File: src/rtl/ser_demux_pkg.sv
// rtl/ser_demux_pkg.sv - shared types, sizing helper and seven-segment patterns for ser_demux_n
package ser_demux_pkg;

   typedef enum logic [2:0] {IDLE, ADDR, LEN, DATA, DONE} state_e;

   function automatic int clog2_min1(input int n);
      int r;
      r = 0;
      while ((1 << r) < n) r++;
      return (r < 1) ? 1 : r;
   endfunction

   // gfedcba, active-high, hex digits 0..F
   localparam logic [6:0] SEG_LUT [16] = '{
      7'b0111111, 7'b0000110, 7'b1011011, 7'b1001111,
      7'b1100110, 7'b1101101, 7'b1111101, 7'b0000111,
      7'b1111111, 7'b1101111, 7'b1110111, 7'b1111100,
      7'b0111001, 7'b1011110, 7'b1111001, 7'b1110001
   };

endpackage

File: src/rtl/seg7_decoder.sv
// rtl/seg7_decoder.sv - combinational hex digit to seven-segment (gfedcba, active-high) decoder
module seg7_decoder
   import ser_demux_pkg::*;
(
   input  logic [3:0] hex_i,
   output logic [6:0] seg_o
);

   assign seg_o = SEG_LUT[hex_i];

endmodule

File: src/rtl/ser_demux_n.sv
// rtl/ser_demux_n.sv - serial frame demux: start bit, channel address, length, payload routed to one channel
// Defining SER_DEMUX_SSD_EN adds SSD_Out, a seven-segment decode of ChSel.
module ser_demux_n
   import ser_demux_pkg::*;
#(
   parameter  int NUM_CH = 4,
   parameter  int LEN_W  = 4,
   localparam int ADDR_W = clog2_min1(NUM_CH)
) (
   input  logic              clk,
   input  logic              rst,
   input  logic              clkEn,
   input  logic              SerIn,
   output logic [NUM_CH-1:0] SerOut,
   output logic              SerOutValid,
   output logic              Done,
   output logic              Err,
   output logic              Busy,
   output logic [ADDR_W-1:0] ChSel
`ifdef SER_DEMUX_SSD_EN
   ,
   output logic [6:0]        SSD_Out
`endif
);

   localparam int BC_W = clog2_min1(((ADDR_W > LEN_W) ? ADDR_W : LEN_W) + 1);

   state_e            state_q, state_d;
   logic [BC_W-1:0]   bit_cnt_q, bit_cnt_d;
   logic [ADDR_W-1:0] addr_q, addr_d;
   logic [ADDR_W-1:0] ch_sel_q, ch_sel_d;
   logic [LEN_W-1:0]  cnt_q, cnt_d;
   logic [ADDR_W-1:0] addr_sh;
   logic [LEN_W-1:0]  len_sh;
   logic              ch_ok;

   assign addr_sh = (addr_q << 1) | ADDR_W'(SerIn);
   assign len_sh  = (cnt_q << 1) | LEN_W'(SerIn);
   // Non-power-of-two channel counts leave unused addresses that must not route
   assign ch_ok   = int'(ch_sel_q) < NUM_CH;

   always_ff @(posedge clk or posedge rst) begin
      if (rst) begin
         state_q   <= IDLE;
         bit_cnt_q <= '0;
         addr_q    <= '0;
         ch_sel_q  <= '0;
         cnt_q     <= '0;
      end else begin
         state_q   <= state_d;
         bit_cnt_q <= bit_cnt_d;
         addr_q    <= addr_d;
         ch_sel_q  <= ch_sel_d;
         cnt_q     <= cnt_d;
      end
   end

   always_comb begin
      state_d   = state_q;
      bit_cnt_d = bit_cnt_q;
      addr_d    = addr_q;
      ch_sel_d  = ch_sel_q;
      cnt_d     = cnt_q;
      case (state_q)
         IDLE: begin
            if (clkEn && !SerIn) begin
               state_d   = ADDR;
               bit_cnt_d = '0;
            end
         end
         ADDR: begin
            if (clkEn) begin
               addr_d = addr_sh;
               if (bit_cnt_q == BC_W'(ADDR_W - 1)) begin
                  ch_sel_d  = addr_sh;
                  bit_cnt_d = '0;
                  state_d   = LEN;
               end else begin
                  bit_cnt_d = bit_cnt_q + BC_W'(1);
               end
            end
         end
         LEN: begin
            if (clkEn) begin
               cnt_d = len_sh;
               if (bit_cnt_q == BC_W'(LEN_W - 1)) begin
                  bit_cnt_d = '0;
                  state_d   = (len_sh == '0) ? DONE : DATA;
               end else begin
                  bit_cnt_d = bit_cnt_q + BC_W'(1);
               end
            end
         end
         DATA: begin
            if (clkEn) begin
               cnt_d = cnt_q - LEN_W'(1);
               if (cnt_q == LEN_W'(1)) state_d = DONE;
            end
         end
         DONE:    state_d = IDLE;
         default: state_d = IDLE;
      endcase
   end

   always_comb begin
      SerOut      = '0;
      SerOutValid = 1'b0;
      if (state_q == DATA && ch_ok) begin
         SerOutValid = 1'b1;
         for (int i = 0; i < NUM_CH; i++) begin
            if (ch_sel_q == ADDR_W'(i)) SerOut[i] = SerIn;
         end
      end
   end

   assign Done  = (state_q == DONE);
   assign Err   = (state_q == DONE) && !ch_ok;
   assign Busy  = (state_q != IDLE);
   assign ChSel = ch_sel_q;

`ifdef SER_DEMUX_SSD_EN
   seg7_decoder u_seg7 (
      .hex_i (4'(ch_sel_q)),
      .seg_o (SSD_Out)
   );
`endif

endmodule
File: config.mk
export PLATFORM = ihp-sg13g2
export DESIGN_NAME = ser_demux_n
export DESIGN_NICKNAME = d
export VERILOG_FILES = /design/src/rtl/ser_demux_pkg.sv /design/src/rtl/seg7_decoder.sv /design/src/rtl/ser_demux_n.sv
export SDC_FILE = /design/constraint.sdc
export NUM_CORES = 1
export LEC_CHECK = 0
export BUFFER_PORTS_ARGS = -buffer_cell sg13g2_buf_2
export CAP_MARGIN = 20
export CORE_MARGIN = 24
export CORE_UTILIZATION = 25
export CTS_BUF_LIST = sg13g2_buf_4 sg13g2_buf_8
export DETAILED_ROUTE_END_ITERATION = 10
export GPL_TIMING_DRIVEN = 0
export MAX_ROUTING_LAYER = Metal4
export PLACE_DENSITY = 0.43
export REMOVE_ABC_BUFFERS = 1
export SYNTH_ARGS = -nofsm -noshare
export SYNTH_HDL_FRONTEND = slang
export SYNTH_SLANG_ARGS = --single-unit
File: constraint.sdc
create_clock -name clk -period 2.4 [get_ports clk]
set_input_delay 0.12 -clock clk [delete_from_list [all_inputs] [get_ports clk]]
set_output_delay 0.12 -clock clk [all_outputs]
set_load 0.05 [all_outputs]
==> results of run 1 <==
==> state kept, by name (all words and copies together) (netlist names) <==
name       count
ChSel          2
addr_q         1
bit_cnt_q      3
cnt_q          4
state_q        3
==> worst min-delay path: stages <==
cell	delay [ns]
buf_2	0.09
a21oi_1	0.08
a221oi_1	0.07
==> layout by cell type, fill, tap and decap left out, drive strengths merged, types with 2 or more instances in the layout <==
master,Yosys,routed
and2,7,7
or2,3,3
o21ai,8,8
nor3,4,4
nor2b,3,3
inv,5,6
nor2,13,13
mux2,5,5
nand3b,2,2
dfrbpq,13,13
nand4,4,4
nand3,3,3
a221oi,2,2
nand2b,5,5
a21oi,11,11
nand2,6,6
buf,5,21
==> per-layer routing <==
layer	wire length, um	track usage, %	part of all wire [%]
Metal5	0	-	0
Metal3	1370	4.62	47
Metal2	1510	5.83	52
Metal4	47	0	1.6
==> synth_stat cells <==
cell      number
nand2b_2       1
nor2_1        13
nand4_1        4
mux2_1         5
buf_1          3
or2_1          3
nand2b_1       4
a21oi_1       11
nand3_1        3
inv_1          5
or3_1          1
nand3b_1       2
o21ai_1        8
a21o_1         1
nor3_1         4
and2_1         7
nor4_2         1
nand2_1        6
a221oi_1       2
tielo          1
dfrbpq_1      13
buf_8          2
nor2b_1        3
==> cell type report <==
class,count,area (sq um),area share [%]
clock buffers,3,43.5,2.64
clock inverters,1,5.44,0.330
inverters,5,27.2,1.65
multi-input cells,79,778,47.1
flip-flops and latches,13,637,38.6
tie cells,1,7.26,0.440
repair buffers,18,152,9.23
==> cells by family after synthesis <==
group           Yosys count  synth area share [%]
flops                    13                  41.9
buf+inv                  10                  6.33
other cells               1                 0.478
simple gates             52                  31.2
compound gates           22                  14.1
mux                       5                  5.97
==> power breakdown <==
group / internal [uW] / switching, uW
logic: 160 / 242
clock network: 47.5 / 49.1
registers: 426 / 67.8
total: 634 / 359
==> through the flow <==
| stage | util [%] | power, uW | cells | setup slack (ns) | hold WS [ns] |
|---|---|---|---|---|---|
| final | 29.6 | 993 | 120 | 1.03 | 0.210 |
| after floorplan | - | 788 | 98 | 1.01 | 0.249 |
| after detailed placement | 28.7 | 901 | 116 | 1.23 | 0.278 |
| after global placement | 27.9 | 890 | 110 | 1.21 | 0.275 |
| after CTS | 29.6 | 1000 | 120 | 1.02 | 0.201 |
| after global routing | 29.6 | 1060 | 120 | 0.905 | 0.219 |
==> worst max-delay path by stage <==
stage	start	to	slack, ns	depth (start not counted)
after floorplan	state_q[1]$_DFFE_PP0P_	SerOut[0]	1.01	4
after global placement	state_q[0]$_DFFE_PP0P_	ChSel[1]$_DFFE_PP0P_	1.21	4
after detailed placement	state_q[0]$_DFFE_PP0P_	SerOut[1]	1.23	6
after CTS	state_q[0]$_DFFE_PP0P_	SerOut[1]	1.02	6
after global routing	state_q[0]$_DFFE_PP0P_	SerOut[3]	0.91	6
final	state_q[0]$_DFFE_PP0P_	SerOut[1]	1.03	6
==> flow_metrics.py, run 1 <==
metrics = {
    "worst_setup_path": {
        "cp_cell_sequence": "buf_1 > buf_1 > and2_1 > nand2_1 > nor3_1 > buf_2",
        "critPathArrivalTime_ns": 1.25,
        "critical_path_class": "flip-flop to output pin",
        "cp_data_required_time_ns": 2.28,
        "worst-path-buf-inv": 3,
        "critPathTopFamily": "buffers and inverters",
        "r2r-start": "state_q[1]$_DFFE_PP0P_",
        "reg2regPathDepth": 5,
        "start_kind": "flip-flop",
        "endpoint_kind": "output pin",
        "r2r_setup_slack_ns": 1.21,
        "path_common_cell": "buf_1",
        "critPathSlowestCell": "dfrbpq_1",
        "worst_path_largest_cell_delay_ns": 0.21,
        "timing.rr.end": "ChSel[0]$_DFFE_PP0P_",
        "critical_path.max_fanout": 8,
    },
    "logic_synthesis": {
        "yosysTopAreaCellShare_pct": 41.9,
        "yosysSeqAreaShare_pct": 41.9,
        "syn_area_sq_um": 1520,
        "syn_avg_cell_area_sq_um": 14.7,
        "synth.distinct_cells": 23,
        "synth-seq-cells": 13,
        "postSynthCellCount": 103,
        "ys_warn_count": 1,
        "synthTopCellsByArea": "dfrbpq_1, a21oi_1, nor2_1",
        "yosysTopAreaCell": "dfrbpq_1",
    },
    "placement": {
        "placed_area_sq_um": 1600,
        "globalplace.congestion": 0.565,
        "dp_hpwl_um": 2310,
        "numPortBuffers": 12,
    },
    "sta": {
        "timing.fmax_mhz": 731,
        "tightest_slew_ns": 0.250,
        "setup_viol": 0,
        "grt_setup_unrepaired": "false",
        "period_needed_ns": 1.37,
        "fin_tns_setup_ns": 0,
        "drv_fanout": 0,
        "clock_skew_ns": 0.00347,
        "max-slew-margin-rel_pct": 90.0,
        "fin_crit_sh_pct": 57.0,
        "maxSlewViolCount": 0,
        "hold_viol_final": 0,
    },
    "clock_network": {
        "clock_sinks": 13,
        "root_buffer": "buf_4",
        "clock_latency_ns": 0.18,
        "path_clk_slew_ns": 0.05,
        "cts_buffer_depth": 2,
        "cts_tree": "built",
        "htree_levels": 1,
        "ctsResizeCount": 0,
        "numCtsBuffers": 3,
        "post-cts-setup-buffers": 0,
        "holdBufCountCts": 0,
    },
    "cells_and_area": {
        "fillCellCount": 395,
        "num_antenna_cells": 0,
        "syn_to_final_growth_pct": 8.72,
        "nets": 125,
        "postLayoutCellArea_sq_um": 1650,
        "drive_above_1_share_pct": 14.2,
    },
    "hold_path": {
        "hold_start": "clkEn",
        "hp-class": "input port to flip-flop",
        "min_to": "state_q[0]$_DFFE_PP0P_",
        "holdPathStages": 3,
    },
    "floorplan": {
        "die_h_um": 126,
        "die_area_sq_um": 15900,
        "nWellTaps": 0,
        "num_rows": 19,
        "fp.dieW_um": 126,
        "ios": 14,
        "core_area_sq_um": 5580,
        "start_util_pct": 27.2,
    },
    "global_route": {
        "grt_max_degree": 9,
        "grt_usage_pct": 3.59,
        "grt-ovfl-total": 0,
        "grt_pass1_vias": 737,
        "grt_pass1_wl_um": 4480,
        "antenna_found_initial": 0,
    },
    "drt": {
        "wl_um": 2920,
        "vias": 745,
        "dr.first_iter.drc_count": 42,
        "routed_via_density": 6.21,
        "dr.pass1.iters": 4,
        "drc_errors": 0,
        "wire_per_inst_um": 24.4,
        "ant_nets": 0,
    },
    "run": {
        "drv_cap": 0,
    },
    "power_and_ir_drop": {
        "leakage_uw": 0.249,
        "max-vdd-ir-drop_mv": 4.83,
        "p_per_area_nw_per_um2": 601,
    },
    "status": {
        "status": "complete, no violations",
    },
}
(Power assumes the default switching activity.)
==> run 2: changes to the inputs <==
- clock period: 2.4 -> 1.3 ns (I/O delays scaled with it)
==> flow_metrics.py, run 2 (same netlist as run 1, synthesis figures left out) <==
metrics = {
    "run": {
        "drv_cap": 0,
    },
    "worst_setup_path": {
        "path_depth": 6,
        "critPathTopFamily": "buffers and inverters",
        "endpoint_kind": "output pin",
        "worst_path_largest_cell_delay_ns": 0.21,
        "worst-path-buf-inv": 3,
        "r2r_setup_slack_ns": 0.12,
        "critPathSlowestCell": "dfrbpq_1",
        "critPathArrivalTime_ns": 1.13,
        "path_common_cell": "buf_2",
        "critical_path_class": "flip-flop to output pin",
        "start_kind": "flip-flop",
        "reg2regPathDepth": 5,
        "cp_cell_sequence": "buf_2 > buf_4 > and2_1 > nand2_1 > nor3_1 > buf_2",
        "cp_data_required_time_ns": 1.24,
        "critical_path.max_fanout": 8,
    },
    "drt": {
        "ant_nets": 0,
        "vias": 742,
        "route.metal4.wl_um": 47,
        "dr.first_iter.drc_count": 31,
        "highest-signal-layer": "Metal4",
        "wl_metal3_um": 1390,
        "wl_um": 2930,
        "routed_via_density": 6.18,
        "wire_per_inst_um": 24.4,
        "drc_errors": 0,
        "dr.pass1.iters": 4,
        "wl_metal2_um": 1490,
    },
    "clock_network": {
        "numCtsBuffers": 3,
        "post-cts-setup-buffers": 0,
        "htree_levels": 1,
        "clock_latency_ns": 0.18,
        "root_buffer": "buf_4",
        "cts_buffer_depth": 2,
        "cts_tree": "built",
        "path_clk_slew_ns": 0.05,
        "clock_sinks": 13,
    },
    "floorplan": {
        "fp.dieW_um": 126,
        "core_area_sq_um": 5580,
        "die_h_um": 126,
        "ios": 14,
        "nWellTaps": 0,
        "num_rows": 19,
        "start_util_pct": 27.2,
        "die_area_sq_um": 15900,
    },
    "cells_and_area": {
        "largest_reg_flops": 4,
        "largestRegisters": "cnt_q: 4 flops, bit_cnt_q: 3 flops, state_q: 3 flops",
        "fillCellCount": 393,
        "nets": 125,
        "final-seq-area_sq_um": 637,
        "multi_input_area_sq_um": 778,
        "syn_to_final_growth_pct": 10.0,
        "drive_above_1_share_pct": 15.8,
        "mostFrequentLayoutCells": "dfrbpq_1, nor2_1, a21oi_1, buf_2, o21ai_1",
        "num_antenna_cells": 0,
        "largest_register": "cnt_q",
    },
    "power_and_ir_drop": {
        "leakage_uw": 0.249,
        "p_per_area_nw_per_um2": 1110,
        "max-vdd-ir-drop_mv": 8.91,
        "total_power_uw": 1850,
    },
    "sta": {
        "fin_crit_sh_pct": 92.0,
        "timing.fmax_mhz": 836,
        "max-slew-margin-rel_pct": 90.0,
        "setup_viol": 0,
        "fin_tns_setup_ns": 0,
        "period_needed_ns": 1.20,
        "hold_viol_final": 0,
        "clock_skew_ns": 0.00287,
        "maxSlewViolCount": 0,
        "drv_fanout": 0,
        "timing.hold.ws_ns": 0.152,
        "grt_setup_unrepaired": "false",
        "tightest_slew_ns": 0.250,
    },
    "hold_path": {
        "hp-class": "input port to flip-flop",
        "holdPathStages": 3,
    },
    "global_route": {
        "antenna_found_initial": 0,
        "grt-ovfl-total": 0,
        "grt_max_degree": 9,
        "grt_pass1_wl_um": 4460,
        "grt_pass1_vias": 737,
        "grt_usage_pct": 3.58,
    },
    "placement": {
        "dp_hpwl_um": 2310,
        "globalplace.congestion": 0.565,
        "numPortBuffers": 12,
    },
    "status": {
        "status": "complete, no violations",
    },
}
==> run 2: cell count changes in the layout (fill, tap and decap cells not counted) <==
cell / previous run / this run
buf_1: 6 / 4
buf_2: 12 / 11
buf_4: 3 / 6
==> run 2: power breakdown <==
| part | internal [uW] | switching [uW] |
|---|---|---|
| registers | 786 | 125 |
| clock network | 87.7 | 91.2 |
| logic | 311 | 450 |
==> run 2: repair_timing <==
action | CTS | global route
hold endpoints to repair | 0 | 0
gates resized for setup | 1 | 4
endpoints found under the setup margin | 4 | 4
gates cloned | 0 | 0
hold buffers | 0 | 0
==> run 2: through the flow <==
step           cell area, sq um  worst slack, ns  cells  util (%)
6_report                   1670            0.104    120      29.9
5_1_grt                    1670          0.00586    120      29.9
4_1_cts                    1650           0.0182    120      29.6
3_5_place_dp               1600            0.142    116      28.7
3_3_place_gp               1560            0.109    110      27.9
2_1_floorplan              1450          -0.0341     98         -
==> run 2: routing by layer <==
metal   vias up  track usage [%]
Metal1      395                -
Metal2      337             5.80
Metal3       10             4.62
Metal4        0                0
Metal5        -                -
==> run 2: path summary, 6_finish.rpt <==
path,start,endpoint
min in group asynchronous,rst,ChSel[1]$_DFFE_PP0P_
worst max register to register,state_q[1]$_DFFE_PP0P_,ChSel[0]$_DFFE_PP0P_
worst min-delay path,clkEn,state_q[0]$_DFFE_PP0P_
max in group asynchronous,rst,ChSel[0]$_DFFE_PP0P_
worst min register to register,cnt_q[3]$_DFFE_PP0P_,cnt_q[3]$_DFFE_PP0P_
worst max-delay path,state_q[0]$_DFFE_PP0P_,SerOut[1]
==> run 2: layout make-up <==
class / count / area share, %
clock buffer: 3 / 2.61
inverter: 5 / 1.63
timing repair buffer: 18 / 10.3
tie: 1 / 0.434
sequential: 13 / 38.1
clock inverter: 1 / 0.326
multi-input combinational: 79 / 46.6
==> run 2: worst min-delay path, stage by stage <==
cell,delay [ns]
buf_2,0.09
a21oi_1,0.08
a221oi_1,0.07
==> run 3: changes to the inputs <==
- CELL_PAD_IN_SITES_DETAIL_PLACEMENT: not set -> 0
- CELL_PAD_IN_SITES_GLOBAL_PLACEMENT: not set -> 1
- PLACE_DENSITY: 0.43 -> 0.52
==> flow_metrics.py, run 3 (same netlist as run 1, synthesis figures left out) <==
metrics = {
    "cells_and_area": {
        "largest_register": "cnt_q",
        "drive_above_1_share_pct": 19.2,
        "syn_to_final_growth_pct": 12.1,
        "mostFrequentLayoutCells": "nor2_1, dfrbpq_1, a21oi_1, buf_4, buf_2",
        "largest_reg_flops": 4,
        "num_antenna_cells": 0,
        "largestRegisters": "cnt_q: 4 flops, bit_cnt_q: 3 flops, state_q: 3 flops",
        "mostFrequentLayoutCell": "nor2_1",
        "nets": 125,
        "fillCellCount": 391,
    },
    "placement": {
        "numPortBuffers": 12,
        "dp_hpwl_um": 2310,
        "globalplace.congestion": 0.640,
        "place_ws_ns": 0.159,
    },
    "drt": {
        "routed_via_density": 6.28,
        "wl_um": 2970,
        "drc_errors": 0,
        "dr.first_iter.drc_count": 19,
        "ant_nets": 0,
        "vias": 753,
        "dr.pass1.iters": 4,
        "wire_per_inst_um": 24.8,
    },
    "floorplan": {
        "start_util_pct": 27.2,
        "nWellTaps": 0,
        "core_area_sq_um": 5580,
        "ios": 14,
        "die_h_um": 126,
        "fp.dieW_um": 126,
        "die_area_sq_um": 15900,
        "num_rows": 19,
    },
    "hold_path": {
        "hp-class": "input port to flip-flop",
    },
    "run": {
        "drv_cap": 0,
    },
    "sta": {
        "fin_tns_setup_ns": 0,
        "setup_slack_ns": 0.111,
        "hold_viol_final": 0,
        "grt_setup_unrepaired": "false",
        "period_needed_ns": 1.19,
        "drv_fanout": 0,
        "timing.fmax_mhz": 841,
        "timing.hold.ws_ns": 0.147,
        "setup_viol": 0,
        "clock_skew_ns": 0.000855,
        "fin_crit_sh_pct": 91.5,
        "tightest_slew_ns": 0.241,
        "maxSlewViolCount": 0,
        "max-slew-margin-rel_pct": 90.4,
    },
    "clock_network": {
        "cts_tree": "built",
        "clock_latency_ns": 0.17,
        "numCtsBuffers": 3,
        "cts_buffer_depth": 2,
        "path_clk_slew_ns": 0.05,
        "root_buffer": "buf_4",
        "htree_levels": 1,
        "holdBufCountCts": 0,
        "clock_sinks": 13,
    },
    "power_and_ir_drop": {
        "max-vdd-ir-drop_mv": 7.60,
        "p_per_area_nw_per_um2": 1110,
        "leakage_uw": 0.247,
    },
    "worst_setup_path": {
        "endpoint_kind": "output pin",
        "critical_path_class": "flip-flop to output pin",
        "critPathArrivalTime_ns": 1.12,
        "critical_path.max_fanout": 8,
        "start_kind": "flip-flop",
        "cp_data_required_time_ns": 1.24,
    },
    "status": {
        "status": "complete, no violations",
    },
    "global_route": {
        "antenna_found_initial": 0,
        "grt_pass1_wl_um": 4720,
        "grt-ovfl-total": 0,
        "grt_pass1_vias": 759,
        "grt_usage_pct": 3.74,
        "grt_max_degree": 9,
    },
}
## run 3: critical path, stage by stage, from the launching register on
cell and delay, ns:
dfrbpq_2 0.21, buf_4 0.12, nor2b_2 0.12, and2_1 0.13, nand2_1 0.09, nor3_1 0.12
buf_4 0.16
## run 3: through the flow
stage          power, uW  utilization [%]  cells  cell area (sq um)
2_1_floorplan       1450                -     98               1450
3_3_place_gp        1650             27.9    110               1560
5_1_grt             2020             30.5    120               1700
6_report            1880             30.5    120               1700
3_5_place_dp        1670             28.7    116               1600
4_1_cts             1860             29.6    120               1650
## run 3: area by class of cell
| cell class | count | area [sq um] | area share, % |
|---|---|---|---|
| sequential | 13 | 639 | 37.5 |
| clock buffer | 3 | 43.5 | 2.56 |
| tie | 1 | 7.26 | 0.426 |
| clock inverter | 1 | 5.44 | 0.320 |
| multi-input combinational | 79 | 789 | 46.4 |
| timing repair buffer | 18 | 191 | 11.2 |
| inverter | 5 | 27.2 | 1.60 |
## run 3: power breakdown
part | switching (uW) | total, uW | internal, uW
sequential | 131 | 920 | 789
combinational | 451 | 787 | 336
clock | 88.9 | 177 | 87.6
## run 3: path summary, 6_finish.rpt
| kind | startpoint | end | slack (ns) | cells after the start |
|---|---|---|---|---|
| min in group asynchronous | rst | state_q[1]$_DFFE_PP0P_ | 0.31 | 3 |
| worst max-delay path | state_q[1]$_DFFE_PP0P_ | SerOut[1] | 0.11 | 6 |
| worst min register to register | cnt_q[3]$_DFFE_PP0P_ | cnt_q[3]$_DFFE_PP0P_ | 0.29 | 2 |
| max in group asynchronous | rst | cnt_q[2]$_DFFE_PP0P_ | 0.89 | 3 |
| worst min-delay path | clkEn | state_q[0]$_DFFE_PP0P_ | 0.15 | 3 |
| worst max register to register | state_q[1]$_DFFE_PP0P_ | ChSel[1]$_DFFE_PP0P_ | 0.24 | 5 |
## run 3: repair_timing
item	4_1_cts	5_1_grt
setup buffers	0	0
resized for setup	2	10
setup endpoints to repair	4	4
## run 3: layer usage
layer   part of all wire, %  vias up  wire [um]  global-route usage [%]
Metal1                    -      398          -                       -
Metal2                   51      347       1530                    6.33
Metal3                   48        8       1430                    4.62
Metal4                 0.57        0         17                       0
Metal5                    0        -          0                       -
